--- src/rtl/riscv_pkg.sv ---
// Shared RISC-V constants: ALU opcodes, RV32M funct3 codes and the muldiv sequencer states.
// MULDIV_DIV_EN (used by the muldiv files) selects whether the divide ops are built.
package riscv_pkg;

    localparam logic [3:0] OP_ADD  = 4'b0000;
    localparam logic [3:0] OP_SUB  = 4'b0001;
    localparam logic [3:0] OP_SLL  = 4'b0010;
    localparam logic [3:0] OP_SLT  = 4'b0011;
    localparam logic [3:0] OP_XOR  = 4'b0100;
    localparam logic [3:0] OP_SRL  = 4'b0101;
    localparam logic [3:0] OP_SRA  = 4'b0110;
    localparam logic [3:0] OP_OR   = 4'b0111;
    localparam logic [3:0] OP_AND  = 4'b1000;
    localparam logic [3:0] OP_SLTU = 4'b1001;

    localparam logic [2:0] F3_MUL    = 3'b000;
    localparam logic [2:0] F3_MULH   = 3'b001;
    localparam logic [2:0] F3_MULHSU = 3'b010;
    localparam logic [2:0] F3_MULHU  = 3'b011;
    localparam logic [2:0] F3_DIV    = 3'b100;
    localparam logic [2:0] F3_DIVU   = 3'b101;
    localparam logic [2:0] F3_REM    = 3'b110;
    localparam logic [2:0] F3_REMU   = 3'b111;

    typedef enum logic [2:0] {
        ST_IDLE   = 3'd0,
        ST_NEG_A  = 3'd1,
        ST_NEG_B  = 3'd2,
        ST_ITER   = 3'd3,
        ST_FIX_LO = 3'd4,
        ST_FIX_HI = 3'd5,
        ST_DONE   = 3'd6
    } md_state_e;

    // High-word multiplies and remainders return the hi/rem register; the rest return lo/quo.
    function automatic logic f3_sel_hi(input logic [2:0] f3);
        return (!f3[2] && (f3 != F3_MUL)) || (f3[2:1] == 2'b11);
    endfunction

endpackage

--- src/rtl/muldiv_iter_dp.sv ---
// Iteration datapath for muldiv_sequencer: hi/rem, lo/quo, operand and count registers.
// The restoring-divide update is only built with MULDIV_DIV_EN.
module muldiv_iter_dp #(
    parameter int XLEN = 32
) (
    input  logic            clk,
    input  logic            rst_n,
    input  logic            i_load,
    input  logic [XLEN-1:0] i_hi_init,
    input  logic [XLEN-1:0] i_lo_init,
    input  logic [XLEN-1:0] i_mcand_init,
    input  logic            i_neg_a,
    input  logic            i_neg_b,
    input  logic            i_iter,
`ifdef MULDIV_DIV_EN
    input  logic            i_is_div,
`endif
    input  logic            i_fix_lo,
    input  logic            i_fix_rem,
    input  logic            i_fix_hi,
    input  logic [XLEN-1:0] i_alu_result,
    input  logic            i_alu_carry,
    output logic [XLEN-1:0] o_hi,
    output logic [XLEN-1:0] o_lo,
    output logic [XLEN-1:0] o_mcand,
    output logic [4:0]      o_cnt,
    output logic            o_z
);

    logic [XLEN-1:0] r_hi, r_lo, r_mcand;
    logic [4:0]      r_cnt;
    logic            r_z;
    logic [XLEN-1:0] w_hi_nxt, w_lo_nxt;
`ifdef MULDIV_DIV_EN
    logic            w_quo_bit;
`endif

    always_comb begin
        w_hi_nxt = {i_alu_carry, i_alu_result[XLEN-1:1]};
        w_lo_nxt = {i_alu_result[0], r_lo[XLEN-1:1]};
`ifdef MULDIV_DIV_EN
        w_quo_bit = r_hi[XLEN-1] | ~i_alu_carry;
        if (i_is_div) begin
            // 33-bit partial remainder {r_hi, r_lo[MSB]}; its top bit forces a subtract.
            w_hi_nxt = w_quo_bit ? i_alu_result : {r_hi[XLEN-2:0], r_lo[XLEN-1]};
            w_lo_nxt = {r_lo[XLEN-2:0], w_quo_bit};
        end
`endif
    end

    always_ff @(posedge clk or negedge rst_n) begin
        if (!rst_n) begin
            r_hi    <= '0;
            r_lo    <= '0;
            r_mcand <= '0;
            r_cnt   <= '0;
            r_z     <= 1'b0;
        end else if (i_load) begin
            r_hi    <= i_hi_init;
            r_lo    <= i_lo_init;
            r_mcand <= i_mcand_init;
            r_cnt   <= 5'd31;
            r_z     <= 1'b0;
        end else if (i_neg_a) begin
            r_lo <= i_alu_result;
        end else if (i_neg_b) begin
            r_mcand <= i_alu_result;
        end else if (i_iter) begin
            r_hi  <= w_hi_nxt;
            r_lo  <= w_lo_nxt;
            r_cnt <= r_cnt - 5'd1;
        end else if (i_fix_lo) begin
            if (i_fix_rem) r_hi <= i_alu_result;
            else           r_lo <= i_alu_result;
            r_z <= (r_lo == '0);
        end else if (i_fix_hi) begin
            r_hi <= i_alu_result;
        end
    end

    assign o_hi    = r_hi;
    assign o_lo    = r_lo;
    assign o_mcand = r_mcand;
    assign o_cnt   = r_cnt;
    assign o_z     = r_z;

endmodule

--- src/rtl/muldiv_sequencer.sv ---
// RV32M multiply/divide controller that time-shares the execute-stage ALU (ADD/SUB/XOR).
// Define MULDIV_DIV_EN to build DIV/DIVU/REM/REMU; otherwise those ops complete with rsp_err.
module muldiv_sequencer
    import riscv_pkg::*;
#(
    parameter int XLEN = 32
) (
    input  logic            clk,
    input  logic            rst_n,
    input  logic            req_valid,
    output logic            req_ready,
    input  logic [2:0]      req_op,
    input  logic [XLEN-1:0] req_a,
    input  logic [XLEN-1:0] req_b,
    output logic            rsp_valid,
    input  logic            rsp_ready,
    output logic [XLEN-1:0] rsp_data,
    output logic            rsp_err,
    output logic            busy,
    output logic [XLEN-1:0] alu_operand_a,
    output logic [XLEN-1:0] alu_operand_b,
    output logic [3:0]      alu_op,
    input  logic [XLEN-1:0] alu_result,
    input  logic            alu_carry
);

    md_state_e       r_state, w_state_nxt;
    logic [2:0]      r_op;
    logic            r_sa, r_sb, r_err;
    logic            w_accept, w_a_signed, w_b_signed, w_sa, w_sb;
    logic            w_special, w_err_req, w_neg, w_fix_rem, w_z;
    logic [XLEN-1:0] w_hi_init, w_lo_init, w_hi, w_lo, w_mcand, w_sel;
    logic [4:0]      w_cnt;

    assign w_accept   = req_valid & (r_state == ST_IDLE);
    assign w_a_signed = (req_op == F3_MULH) | (req_op == F3_MULHSU) | (req_op == F3_DIV) | (req_op == F3_REM);
    assign w_b_signed = (req_op == F3_MULH) | (req_op == F3_DIV) | (req_op == F3_REM);
    assign w_sa       = w_a_signed & req_a[XLEN-1];
    assign w_sb       = w_b_signed & req_b[XLEN-1];

`ifdef MULDIV_DIV_EN
    localparam logic [XLEN-1:0] INT_MIN = {1'b1, {(XLEN-1){1'b0}}};
    logic w_div0, w_ovf;

    assign w_div0    = req_op[2] & (req_b == '0);
    assign w_ovf     = ((req_op == F3_DIV) | (req_op == F3_REM)) & (req_a == INT_MIN) & (req_b == '1);
    assign w_special = w_div0 | w_ovf;
    assign w_err_req = 1'b0;
    assign w_fix_rem = (r_op == F3_REM);

    // Special cases preload the final {rem, quo} and skip straight to DONE.
    always_comb begin
        w_hi_init = '0;
        w_lo_init = req_a;
        if (w_div0) begin
            w_hi_init = req_a;
            w_lo_init = '1;
        end else if (w_ovf) begin
            w_lo_init = INT_MIN;
        end
    end
`else
    assign w_special = 1'b0;
    assign w_err_req = req_op[2];
    assign w_fix_rem = 1'b0;
    assign w_hi_init = '0;
    assign w_lo_init = req_a;
`endif

    // Remainder takes the dividend's sign; everything else the product/quotient sign.
    assign w_neg = (r_op == F3_REM) ? r_sa : (r_sa ^ r_sb);

    always_comb begin
        w_state_nxt = r_state;
        case (r_state)
            ST_IDLE: begin
                if (w_accept) begin
                    if (w_special | w_err_req) w_state_nxt = ST_DONE;
                    else if (w_sa)             w_state_nxt = ST_NEG_A;
                    else if (w_sb)             w_state_nxt = ST_NEG_B;
                    else                       w_state_nxt = ST_ITER;
                end
            end
            ST_NEG_A:  w_state_nxt = r_sb ? ST_NEG_B : ST_ITER;
            ST_NEG_B:  w_state_nxt = ST_ITER;
            ST_ITER:   if (w_cnt == 5'd0) w_state_nxt = w_neg ? ST_FIX_LO : ST_DONE;
            ST_FIX_LO: w_state_nxt = r_op[2] ? ST_DONE : ST_FIX_HI;
            ST_FIX_HI: w_state_nxt = ST_DONE;
            ST_DONE:   if (rsp_ready) w_state_nxt = ST_IDLE;
            default:   w_state_nxt = ST_IDLE;
        endcase
    end

    always_ff @(posedge clk or negedge rst_n) begin
        if (!rst_n) begin
            r_state <= ST_IDLE;
            r_op    <= '0;
            r_sa    <= 1'b0;
            r_sb    <= 1'b0;
            r_err   <= 1'b0;
        end else begin
            r_state <= w_state_nxt;
            if (w_accept) begin
                r_op  <= req_op;
                r_sa  <= w_sa;
                r_sb  <= w_sb;
                r_err <= w_err_req;
            end
        end
    end

    always_comb begin
        alu_operand_a = '0;
        alu_operand_b = '0;
        alu_op        = OP_ADD;
        case (r_state)
            ST_NEG_A: begin
                alu_operand_b = w_lo;
                alu_op        = OP_SUB;
            end
            ST_NEG_B: begin
                alu_operand_b = w_mcand;
                alu_op        = OP_SUB;
            end
            ST_ITER: begin
`ifdef MULDIV_DIV_EN
                if (r_op[2]) begin
                    alu_operand_a = {w_hi[XLEN-2:0], w_lo[XLEN-1]};
                    alu_operand_b = w_mcand;
                    alu_op        = OP_SUB;
                end else
`endif
                begin
                    alu_operand_a = w_hi;
                    alu_operand_b = w_lo[0] ? w_mcand : '0;
                end
            end
            ST_FIX_LO: begin
                alu_operand_b = w_fix_rem ? w_hi : w_lo;
                alu_op        = OP_SUB;
            end
            ST_FIX_HI: begin
                // Carry from the low-word negate only propagates when the low word was zero.
                if (w_z) begin
                    alu_operand_b = w_hi;
                    alu_op        = OP_SUB;
                end else begin
                    alu_operand_a = w_hi;
                    alu_operand_b = '1;
                    alu_op        = OP_XOR;
                end
            end
            default: ;
        endcase
    end

    muldiv_iter_dp #(.XLEN(XLEN)) u_dp (
        .clk          (clk),
        .rst_n        (rst_n),
        .i_load       (w_accept),
        .i_hi_init    (w_hi_init),
        .i_lo_init    (w_lo_init),
        .i_mcand_init (req_b),
        .i_neg_a      (r_state == ST_NEG_A),
        .i_neg_b      (r_state == ST_NEG_B),
        .i_iter       (r_state == ST_ITER),
`ifdef MULDIV_DIV_EN
        .i_is_div     (r_op[2]),
`endif
        .i_fix_lo     (r_state == ST_FIX_LO),
        .i_fix_rem    (w_fix_rem),
        .i_fix_hi     (r_state == ST_FIX_HI),
        .i_alu_result (alu_result),
        .i_alu_carry  (alu_carry),
        .o_hi         (w_hi),
        .o_lo         (w_lo),
        .o_mcand      (w_mcand),
        .o_cnt        (w_cnt),
        .o_z          (w_z)
    );

    assign w_sel     = f3_sel_hi(r_op) ? w_hi : w_lo;
    assign rsp_valid = (r_state == ST_DONE);
    assign rsp_data  = (rsp_valid & ~r_err) ? w_sel : '0;
    assign rsp_err   = rsp_valid & r_err;
    assign busy      = (r_state != ST_IDLE);
    assign req_ready = (r_state == ST_IDLE);

endmodule

--- config.mk ---
export PLATFORM = ihp-sg13g2
export DESIGN_NAME = muldiv_sequencer
export DESIGN_NICKNAME = d
export VERILOG_FILES = /design/src/rtl/riscv_pkg.sv /design/src/rtl/muldiv_iter_dp.sv /design/src/rtl/muldiv_sequencer.sv
export SDC_FILE = /design/constraint.sdc
export NUM_CORES = 1
export LEC_CHECK = 0
export ABC_AREA = 1
export BUFFER_PORTS_ARGS = -buffer_cell sg13g2_buf_2
export CORE_UTILIZATION = 30
export DETAILED_ROUTE_END_ITERATION = 10
export PLACE_DENSITY = 0.46
export SLEW_MARGIN = 5
export SYNTH_ARGS = -nofsm -noshare
export SYNTH_HDL_FRONTEND = slang
export SYNTH_SLANG_ARGS = --single-unit
--- constraint.sdc ---
create_clock -name clk -period 1.7 [get_ports clk]
set_input_delay 0 -clock clk [delete_from_list [all_inputs] [get_ports clk]]
set_output_delay 0 -clock clk [all_outputs]
set_load 0.02 [all_outputs]
# ---- Word level (Yosys, flattened, before mapping)
# Index checks and enable logic that the tools add are counted.
dict set report word_totals {
  regBits 111
  input_bits 104
  wordCells 107
  out_inout_bits 104
}
dict set report op_classes {
  add_sub_neg 1
  n_eq_ne 20
  bitwise 12
  mux 43
  n_reduce_logical 21
}
# operator n
set ops {}
lappend ops {{32-bit two-way mux} 19}
lappend ops {{32-bit case mux with 4 select lines} 1}
lappend ops {{32-bit case mux with 2 select lines} 1}
lappend ops {{32-bit zero test} 1}
lappend ops {{3-bit case mux with 7 select lines} 1}
lappend ops {{5-bit two-way mux} 4}
lappend ops {{3-bit equality test, second input constant} 6}
lappend ops {{3-bit two-way mux} 5}
lappend ops {{2-bit by 1-bit inequality test with 1-bit output, second input constant} 5}
lappend ops {{3-bit by 2-bit equality test with 1-bit output, second input constant} 3}
lappend ops {{3-bit nonzero test} 3}
lappend ops {{1-bit two-way mux} 8}
lappend ops {{4-bit AND reduction} 2}
lappend ops {{3-bit by 1-bit equality test with 1-bit output, second input constant} 2}
lappend ops {{2-bit two-way mux} 3}
lappend ops {{3-bit by 1-bit inequality test with 1-bit output, second input constant} 2}
lappend ops {{3-bit case mux with 2 select lines} 1}
lappend ops {{3-bit AND reduction} 2}
lappend ops {{2-bit nonzero test} 3}
lappend ops {{1-bit AND} 5}
lappend ops {{5-bit zero test} 1}
lappend ops {{1-bit bitwise OR} 5}
lappend ops {{5-bit by 1-bit subtractor with 5-bit output, second input constant} 1}
lappend ops {{2-bit AND reduction} 2}
lappend ops {{other kinds (11)} 11}

# ---- Longest topological paths before layout
# Gate-level depths: netlist of run 1.
dict set report depth {
  depth_word 9
  ltp_mapped 11
  depth_no_buf 10
}

# ---- Cells and area by module
# Synthesis of run 1 repeated with hierarchy kept, for this count alone.
dict set report unflattened {
  hier_cells 1184
  hier_area_um2 14267.0
}
# module instances cells_each area_each_um2 seq_area_each_um2
set modules_own_cells {}
lappend modules_own_cells {muldiv_iter_dp 1 800 10749.7 4996.9}
lappend modules_own_cells {muldiv_sequencer 1 384 3517.3 391.9}

# ---- Worst setup path before layout of run 1
# Ideal clock, no wire load.
dict set report synth_timing {
  path_kind {flip-flop to flip-flop}
  start {reg r_state[0]}
  end {reg u_dp.r_lo[10] (netlist: u_dp.o_lo[10])}
  stages_incl_launch_ff 12
  period_less_slack_ns 1.063
  required_time_ns 1.573
  path_buffers 4
  slack_ns 0.637
  arrival_ns 0.936
  setup_ns 0.127
  cell_sequence {dfrbpq_1 > buf_8 > nor2_2 > nand3_1 > buf_8 > nand2_2 > nor2_2 > buf_8 > inv_8 > buf_8 > o21ai_1 > o21ai_1}
}
dict set report synth_via {
  elab_chain_cells 5
  elab_cells_between_ends 13
  classes_between {eq/ne (5); mux (4); bitwise (1); reduce/logical (3)}
}
# item line_no
set synth_lines {}
lappend synth_lines {{start, declared} muldiv_sequencer.sv:27} ;# md_state_e r_state, w_state_nxt;
lappend synth_lines {{start signal, assigned} muldiv_sequencer.sv:102} ;# r_state <= w_state_nxt;
lappend synth_lines {{3-bit by 2-bit equality test with 1-bit output} muldiv_sequencer.sv:166} ;# .i_iter (r_state == ST_ITER),
lappend synth_lines {{32-bit two-way mux} muldiv_iter_dp.sv:68} ;# end else if (i_iter) begin
lappend synth_lines {{32-bit two-way mux} muldiv_iter_dp.sv:66} ;# end else if (i_neg_b) begin
lappend synth_lines {{32-bit two-way mux} muldiv_iter_dp.sv:64} ;# end else if (i_neg_a) begin
lappend synth_lines {{32-bit two-way mux} muldiv_iter_dp.sv:58} ;# end else if (i_load) begin
lappend synth_lines {{end signal, assigned} muldiv_iter_dp.sv:60} ;# r_lo <= i_lo_init;
lappend synth_lines {{end signal, assigned} muldiv_iter_dp.sv:65} ;# r_lo <= i_alu_result;
lappend synth_lines {{end signal, assigned} muldiv_iter_dp.sv:70} ;# r_lo <= w_lo_nxt;
lappend synth_lines {{end, declared} muldiv_iter_dp.sv:30} ;# logic [XLEN-1:0] r_hi, r_lo, r_mcand;
# Parallel ways exist; a longest one is shown, timed or not. The select of a mux whose other input is x is not followed.
# A chain may end at the register's enable or synchronous reset.

# ---- Worst setup path after layout of run 1
dict set report layout_timing {
  start {reg r_state[0]}
  end {reg u_dp.r_mcand[0] (netlist: u_dp.o_mcand[0])}
}
dict set report layout_via {
  elab_chain_cells 4
  elab_cells_between_ends 8
  classes_between {eq/ne (3); mux (1); bitwise (1); reduce/logical (3)}
}
# item line_no
set layout_lines {}
lappend layout_lines {{3-bit zero test} muldiv_sequencer.sv:35} ;# assign w_accept = req_valid & (r_state == ST_IDLE);
lappend layout_lines {{1-bit AND} muldiv_sequencer.sv:35}
lappend layout_lines {{2-bit by 1-bit inequality test with 1-bit output (no line) or 2-bit nonzero test (tied branches)} --}
lappend layout_lines {{2-bit AND reduction (no line)} --}
lappend layout_lines {{end signal, assigned} muldiv_iter_dp.sv:61} ;# r_mcand <= i_mcand_init;
lappend layout_lines {{end signal, assigned} muldiv_iter_dp.sv:67} ;# r_mcand <= i_alu_result;
lappend layout_lines {{end, declared} muldiv_iter_dp.sv:30}
# Parallel ways exist; a longest one is shown, timed or not.

==> impl_metrics.ini, run 1 <==
[clock_network]
clockRootBuffer = buf_8
htree_levels = 4
cts_max_path_buffers = 2
cts.sinks = 110
cts_tree = built
clk_pin_slew_worst_paths_ns = 0.03
insertion_delay_ns = 0.32
cts_made_buffers = 17

[grt]
grt_max_degree = 17
grt_overflow = 0
grt_pass1_wl_um = 63700
grt_pass1_vias = 8592
track_usage = 0.0972
antenna_found_initial = 0

[pwr]
power.leakage_uw = 1.63
switching_power_uw = 6390
internal_power_uw = 9580
irDropWorstVdd_mv = 10.2
power.share.combinational = 0.495
powerDensity_nw_per_um2 = 910
p_sw_frac = 0.400
clkPwrFrac = 0.139
seqPwrFrac = 0.366

[placement]
dp_hpwl_um = 34000
placed_cells = 1254
numPortBuffers = 205
placed_cell_area_um2 = 14900
place.gp.congestion = 0.539

[sta]
fmax_ghz = 0.605
drv_fanout = 1
period_needed_ns = 1.65
slew_violations = 0
holdWs_ns = 0.0213
slew_headroom = 0.889
finalHoldViolCount = 0
setup_viol = 0
rsz0062_at_grt = false
fin_skew_ns = 0.0243
tightest_slew_ns = 0.279
setup_tns_ns = 0
min_period_over_period = 0.972

[worst_setup_path]
worstPathCellList = nor2_2, nand3_1, buf_1, inv_4, buf_2, buf_1, nand2_1, nand3_1, dlygate4sd3_1
cpPeakStageDelay_ns = 0.36
cp-start-kind = flip-flop
path_buf_inv = 5
path_delay_family = buffers and inverters
cp.required_ns = 1.90
crit_arrival_ns = 1.85
cp-end-kind = flip-flop
cp_max_fo = 8
crit_type = reg -> reg
slowest_stage = dlygate4sd3_1

[floorplanning]
core_area_um2 = 42100
well_tap_count = 0
die_h_um = 242
die_area_um2 = 58500
initial_utilization = 0.305
die_w_um = 242
top_level_ports = 208
rows = 54

[finish]
syn2layout_area_growth_pct = 36.8
layoutNonFillerInstCount = 1387
final_cell_area_um2 = 17500
fin_util = 0.416
n_antenna_cell = 0
fillers = 2760
post_route_cells_drive_above_1_share = 0.200
finish.net_count = 1491

[outcome]
violations = max-fanout violations
status = complete, but fails checks

[routing]
routedWlPerCell_um = 31.0
detail_route.vias_per_cell = 5.83
drtIter0Drc = 435
antenna_left = 0
drc = 0
routed_wl_um = 43000
firstDrtPassIters = 5
vias = 8089

[synth]
synth_area_um2 = 12800
yosys_register_bits = 110
ys.flop_type = dfrbpq_1
ys_types = 29
synthCells = 988
ys_seq_area_frac = 0.420
avgSynthCellArea_um2 = 13.0
synth-warning-count = 1

[worst_hold_path]
hold_class = in -> reg

[job]
cap_viol_max_count = 0
-- worst paths after layout --
check                                from               to  slack [ns]  cells past startpoint
setup / recovery               r_state[0]  u_dp.o_mcand[0]        0.05                      9
setup reg to reg               r_state[0]  u_dp.o_mcand[0]        0.05                      9
min in group asynchronous           rst_n    u_dp.o_lo[14]        0.38                      2
max in group asynchronous           rst_n    u_dp.o_lo[27]        0.73                      4
hold reg to reg                   r_op[0]          r_op[0]        0.30                      2
hold / removal             alu_result[30]    u_dp.o_hi[29]        0.02                      5
-- registers in the layout, summed over array words and instances (netlist names) --
register,count
r_op,3
u_dp.o_lo,32
u_dp.o_hi,32
u_dp.o_mcand,32
u_dp.o_cnt,5
r_state,3
r_sb,1
r_sa,1
u_dp.o_z,1
-- timing repair --
action,CTS,global route
setup buffers,2,3
setup endpoints to repair,20,54
pin swaps,1,3
gates resized for setup,2,5
hold buffers,109,0
hold endpoints to repair,100,0
-- worst min-delay path, stage by stage --
cell     delay (ns)
buf_2          0.06
inv_1          0.06
nor2_1         0.07
nand2_1        0.05
a22oi_1        0.05
-- stage by stage --
stage                     power (uW)  worst slack (ns)
after floorplan                10600             0.637
after global routing           17100           0.00504
after CTS                      16000          0.000493
after global placement         13400             0.283
final                          16000            0.0474
after detailed placement       13400             0.228
-- synthesized netlist by cell type (2+ instances only) --
cell | count | share of area
inv_2 | 5 | 0.0028
nor3_1 | 4 | 0.0028
o21ai_1 | 157 | 0.11
a21o_1 | 2 | 0.0020
dfrbpq_1 | 110 | 0.42
and3_1 | 8 | 0.0079
nor2_2 | 9 | 0.0076
nand2_2 | 4 | 0.0034
nand2_1 | 119 | 0.067
inv_1 | 105 | 0.045
buf_8 | 11 | 0.020
nor4_1 | 4 | 0.0034
buf_1 | 25 | 0.014
nand3_1 | 31 | 0.022
buf_4 | 5 | 0.0057
buf_2 | 35 | 0.025
nor2_1 | 145 | 0.082
a22oi_1 | 56 | 0.047
inv_4 | 2 | 0.0017
a21oi_1 | 127 | 0.090
nor2b_1 | 16 | 0.011
-- per-layer routing --
metal,vias to the layer above,routed length [um],GRT usage
Metal4,0,751,0.00127
Metal5,-,0,0
Metal3,132,20900,0.168
Metal2,3795,21400,0.225
Metal1,4162,-,-
-- kinds of logic after synthesis --
kind of cell              synth area share
buffers and inverters                0.115
xor gates and xnor gates           0.00113
DFF                                  0.420
and+or+nand+nor                      0.210
muxes                              0.00141
AOI/OAI and AO/OA                    0.251
other                             0.000566
-- power groups by stage --
stage / Sequential (uW) / Combinational, uW / Clock, uW
after CTS: 5840 / 7950 / 2250
after global routing: 5930 / 8830 / 2350
after detailed placement: 5870 / 7530 / 0
final: 5840 / 7910 / 2220
after global placement: 5870 / 7550 / 0
after floorplan: 5700 / 4880 / 0
-- area by class of cell --
type | count | area, um2 | area share
sequential | 110 | 5390 | 0.307
clock inverter | 2 | 10.9 | 0.000620
tie | 2 | 14.5 | 0.000827
multi-input combinational | 688 | 5960 | 0.340
inverter | 113 | 651 | 0.0371
clock buffer | 17 | 749 | 0.0427
timing repair buffer | 455 | 4770 | 0.272
-- placed cells by master, fill, tap and decap left out --
| cell type | netlist | routed |
|---|---|---|
| and3_1 | 8 | 8 |
| dlygate4sd3_1 | 0 | 109 |
| xnor2_1 | 1 | 1 |
| nand2_1 | 119 | 119 |
| inv_2 | 5 | 4 |
| tielo | 1 | 2 |
| nor2b_1 | 16 | 16 |
| nor2_2 | 9 | 9 |
| a22oi_1 | 56 | 56 |
| buf_4 | 5 | 7 |
| nand2_2 | 4 | 4 |
| a21oi_2 | 1 | 1 |
| mux2_1 | 1 | 1 |
| buf_2 | 35 | 229 |
| inv_8 | 1 | 1 |
| nor2_1 | 145 | 145 |
| dfrbpq_1 | 110 | 110 |
| nor3_1 | 4 | 4 |
| a21o_1 | 2 | 1 |
| o21ai_1 | 157 | 157 |
| inv_4 | 2 | 3 |
| buf_1 | 25 | 109 |
| nor4_1 | 4 | 4 |
| a21o_2 | 0 | 1 |
| buf_8 | 11 | 2 |
| a21oi_1 | 127 | 127 |
| buf_16 | 0 | 16 |
| inv_1 | 105 | 107 |
| nand3_1 | 31 | 31 |
| nand4_1 | 1 | 1 |
| nand3b_1 | 1 | 1 |
| nand2b_1 | 1 | 1 |
Power figures use the tool's default switching activity.
==> inputs of run 2 (changes only) <==
Settings changed: PLACE_DENSITY 0.46 to 0.48, RECOVER_POWER from default to 50.
Clock period 1.7 ns to 1.5 ns, I/O delays scaled along.
==> run 2 against run 1 <==
Compared with the run above: the flow still finishes with violations (max-fanout violations); register-to-register slack improved by 0.08 ns; power increased by 13%; wire length decreased by 3.1%; critical path depth down 1; combinational power increased by 13%; largest cell class unchanged; cell count is 0.72% higher; highest routed layer unchanged.
==> impl_metrics.ini, run 2 (synthesis results as in run 1) <==
[finish]
final_common_cell = buf_2
final_cell_mix = 222 x buf_2, 157 x o21ai_1, 143 x nor2_1
post_route_cells_drive_above_1_share = 0.208
fillers = 2723
multi_input_area_um2 = 5960
syn2layout_area_growth_pct = 37.7
finish.net_count = 1501
regArea_um2 = 5400
n_antenna_cell = 0

[clock_network]
htree_levels = 4
clockRootBuffer = buf_8
clk_pin_slew_worst_paths_ns = 0.03
cts.sinks = 110
cts_made_buffers = 17
cts_tree = built
cts_max_path_buffers = 2
insertion_delay_ns = 0.31

[outcome]
violations = max-fanout violations
status = complete, but fails checks

[routing]
drc = 0
detail_route.vias_per_cell = 5.72
dr_wl_metal3_um = 19900
firstDrtPassIters = 4
wl_metal2_um = 20700
routed_wl_um = 41700
routedWlPerCell_um = 29.8
wl_metal4_um = 1000
drtIter0Drc = 482
vias = 7992
antenna_left = 0

[pwr]
totalPowerFinal_uw = 18000
power.leakage_uw = 1.63
irDropWorstVdd_mv = 22.1
powerDensity_nw_per_um2 = 1020

[worst_setup_path]
path_buf_inv = 4
slowest_stage = dfrbpq_2
path_delay_family = buffers and inverters
worstPathCellList = inv_1, nand3_1, nor2_2, buf_4, buf_4, o21ai_1, a21oi_1, buf_2
cpPeakStageDelay_ns = 0.21
worstSetupPathDepth = 8
crit_top_cell = buf_4
crit_type = reg -> out
cp_max_fo = 8
reg2reg_depth = 9
cp-start-kind = flip-flop
rrSetupSlack_ns = 0.13
crit_arrival_ns = 1.39
cp.required_ns = 1.50
crit_end = rsp_data[14]
r2r_start = r_state[0]
r2r-end = u_dp.o_lo[4]
cp-end-kind = output port
crit_start = r_state[0]

[sta]
min_period_over_period = 0.928
period_needed_ns = 1.39
slew_headroom = 0.870
fmax_ghz = 0.719
setup_tns_ns = 0
slew_violations = 0
fin_skew_ns = 0.00534
finalHoldViolCount = 0
drv_fanout = 1
rsz0062_at_grt = true
tightest_slew_ns = 0.327
setup_viol = 0

[floorplanning]
die_w_um = 242
core_area_um2 = 42100
die_area_um2 = 58500
initial_utilization = 0.305
top_level_ports = 208
rows = 54
die_h_um = 242
well_tap_count = 0

[placement]
place.gp.congestion = 0.554
dp_hpwl_um = 33300
numPortBuffers = 205

[worst_hold_path]
hold_class = in -> reg

[grt]
antenna_found_initial = 0
track_usage = 0.0939
grt_overflow = 0
grt_pass1_wl_um = 61700
grt_max_degree = 17
grt_pass1_vias = 8700

[job]
cap_viol_max_count = 0
run 2: final cells by class:
cell class                      count  share of cell area
Timing Repair Buffer              465               0.276
Clock buffer                       17              0.0424
Inverter                          113              0.0370
Tie cell                            2            0.000822
Clock inverter                      2            0.000616
Multi-Input combinational cell    688               0.338
Sequential cell                   110               0.305
run 2: metrics by stage:
stage / std cells / instance area (um2) / utilization / hold WS, ns / setup WS [ns]
after detailed placement: 1263 / 15000 / 0.357 / 0.198 / 0.0980
after floorplan: 989 / 12800 / - / 0.0970 / 0.437
final: 1397 / 17700 / 0.419 / 0.0242 / 0.108
after global routing: 1397 / 17700 / 0.419 / 0.0346 / -0.0121
after global placement: 1263 / 15000 / 0.357 / 0.199 / 0.117
after CTS: 1391 / 17500 / 0.416 / 0.00797 / 0.00505
run 2: what timing repair did:
| item | in CTS | in global routing |
|---|---|---|
| gates resized for setup | 9 | 27 |
| hold endpoints to repair | 101 | 0 |
| pin swaps | 4 | 9 |
| cloned | 0 | 0 |
| setup endpoints to repair | 83 | 98 |
| hold buffers | 99 | 0 |
| setup buffers | 10 | 6 |
run 2: worst reg2reg max path, delay by kind of cell, from the launching register on:
| family | cells | stage delay [ns] |
|---|---|---|
| buffers and inverters | 4 | 0.58 |
| and+or+nand+nor | 4 | 0.40 |
| DFF | 1 | 0.21 |
| AOI/OAI and AO/OA | 1 | 0.06 |
run 2: how the worst min path moves through the flow:
stage              startpoint              end  slack, ns  cells after the start
2_1_floorplan           rst_n          r_op[0]        0.1                      0
3_3_place_gp   alu_result[13]    u_dp.o_hi[12]       0.20                      3
3_5_place_dp         req_b[7]  u_dp.o_mcand[7]       0.20                      3
4_1_cts                 rst_n  u_dp.o_mcand[2]      0.008                      1
5_1_grt             req_a[29]    u_dp.o_lo[29]       0.03                      4
6_report            rsp_ready       r_state[0]       0.02                      6
run 2: routing by layer:
metal	global-route usage	up-vias	share of wire
Metal1	-	4189	-
Metal5	0	-	0
Metal4	0.000523	0	0.024
Metal3	0.162	161	0.48
Metal2	0.218	3642	0.50
run 2: power breakdown:
group          switching, uW  internal [uW]
sequential               556           6080
combinational           5670           3220
clock                    900           1600
total                   7130          10900
==> inputs of run 3 (changes only) <==
Settings changed: PLACE_DENSITY 0.48 to 0.47, SYNTH_HIERARCHICAL from default to 1.
==> run 3 against run 2 <==
Compared with the run above: the run still ends with max-fanout violations unresolved; clock skew decreased by 0.0026 ns; global-route usage increased by 0.15 points; sequential share of layout area decreased by 3.8 points; critical endpoint is now alu_operand_b[29].
==> impl_metrics.ini, run 3 <==
[routing]
firstDrtPassIters = 5
wl_metal2_um = 24100
routedWlPerCell_um = 28.3
vias = 9089
antenna_left = 0
routed_wl_um = 46800
wl_metal4_um = 798
drtIter0Drc = 406
dr_wl_metal3_um = 21900
detail_route.vias_per_cell = 5.50
drc = 0

[finish]
n_antenna_cell = 0
post_route_cells_drive_above_1_share = 0.235
layoutNonFillerInstCount = 1654
fillers = 3042
fin_util = 0.431
final_cell_mix = 351 x nand2_1, 237 x buf_2, 109 x inv_1
finish.net_count = 1758
syn2layout_area_growth_pct = 41.6
final_common_cell = nand2_1

[pwr]
power.leakage_uw = 1.79
totalPowerFinal_uw = 19800
powerDensity_nw_per_um2 = 981
irDropWorstVdd_mv = 40.9

[synth]
synth.area.top_cells = dfrbpq_1 38%, nand2_1 18%, o21ai_1 6.2%, nand3_1 6.0%, a21oi_1 5.7%
avgSynthCellArea_um2 = 12.1
synth_common_cells = 353 x nand2_1, 110 x dfrbpq_1, 109 x inv_1
synth.largest_area_cell = dfrbpq_1
synth_area_um2 = 14300
ys.flop_type = dfrbpq_1
ys_types = 24
yosys_register_bits = 110
synth_top_area_frac = 0.378
synth-warning-count = 4
synthCells = 1184
synth.most_common_cell = nand2_1
ys_seq_area_frac = 0.378

[clock_network]
clk_pin_slew_worst_paths_ns = 0.03
cts_made_buffers = 17
clockRootBuffer = buf_8
cts_tree = built
htree_levels = 4
insertion_delay_ns = 0.30
cts.sinks = 110
cts_max_path_buffers = 2

[floorplanning]
rows = 57
core_area_um2 = 46800
die_area_um2 = 64100
initial_utilization = 0.305
top_level_ports = 208
well_tap_count = 0
die_w_um = 253
die_h_um = 253

[sta]
drv_fanout = 1
min_period_over_period = 0.987
holdWs_ns = 0.0209
rsz0062_at_grt = true
slew_headroom = 0.886
tightest_slew_ns = 0.285
fmax_ghz = 0.675
period_needed_ns = 1.48
slew_violations = 0
fin_skew_ns = 0.00271
setup_viol = 0
finalHoldViolCount = 0

[grt]
track_usage = 0.0954
grt_pass1_vias = 9443
grt_pass1_wl_um = 69300
grt_overflow = 0
antenna_found_initial = 0
grt_max_degree = 17

[job]
cap_viol_max_count = 0

[placement]
dp_hpwl_um = 37200
placed_cells = 1507
place.gp.congestion = 0.541
numPortBuffers = 205

[worst_setup_path]
cp.required_ns = 1.50
crit_arrival_ns = 1.48
cp-end-kind = output port
cp-start-kind = flip-flop
crit_type = reg -> out
cp_max_fo = 7

[outcome]
violations = max-fanout violations
status = complete, but fails checks

[worst_hold_path]
hold_class = in -> reg
==> run 3: where the power goes <==
part	internal (uW)	switching, uW
clock	1600	913
combinational	4320	6090
sequential	6080	824
total	12000	7830
==> run 3: area by class of cell <==
cell class / count / area, um2 / share of cell area
Timing Repair Buffer: 493 / 5710 / 0.283
Sequential cell: 110 / 5400 / 0.267
Multi-Input combinational cell: 881 / 7440 / 0.368
Tie cell: 35 / 254 / 0.0126
Clock buffer: 17 / 749 / 0.0371
Inverter: 116 / 648 / 0.0321
Clock inverter: 2 / 10.9 / 0.000539
==> run 3: critical path, stage by stage, from the launching register on <==
cell	delay (ns)
dfrbpq_2	0.23
inv_1	0.08
nand3_1	0.13
buf_2	0.12
o21ai_1	0.09
buf_2	0.16
buf_2	0.09
a22oi_1	0.06
o21ai_1	0.08
buf_2	0.14
==> run 3: stage by stage <==
step                setup TNS (ns)  worst slack, ns  area (um2)
floorplan                        0           0.0429       14500
global placement           -0.0805          -0.0320       17000
detailed placement         -0.0556          -0.0277       17000
CTS                        -0.0490          -0.0316       19700
global route                 -2.99           -0.104       20200
finish                           0           0.0195       20200
==> run 3: worst paths after layout <==
check | from | endpoint | slack [ns] | cells after the start
max | r_state[2] | alu_operand_b[29] | 0.02 | 9
min in group asynchronous | rst_n | u_dp/o_mcand[15] | 0.18 | 2
min | alu_carry | u_dp/o_hi[31] | 0.02 | 5
max in group asynchronous | rst_n | u_dp/o_hi[1] | 0.86 | 3
max reg2reg | r_state[2] | u_dp/o_hi[30] | 0.06 | 12
min reg2reg | u_dp/o_hi[7] | u_dp/o_hi[7] | 0.29 | 2
==> run 3: timing repair <==
item	CTS	global route
setup endpoints to repair	72	172
hold endpoints to repair	83	0
hold buffers	100	0
pin swaps	5	11
setup buffers	11	20
resized for setup	35	62
==> run 3: kinds of logic after synthesis <==
group,after synthesis,share of synthesized area
AO/OA/AOI/OAI,232,0.154
XOR/XNOR,1,0.00102
buffers and inverters,192,0.106
flip-flops,110,0.378
other,1,0.000509
AND/OR/NAND/NOR,648,0.361
==> run 3: layer usage <==
layer	vias to the layer above	global-route usage	part of all wire
Metal1	4785	-	-
Metal2	4158	0.226	0.52
Metal3	146	0.162	0.47
Metal4	0	0.000539	0.017
Metal5	-	0	0
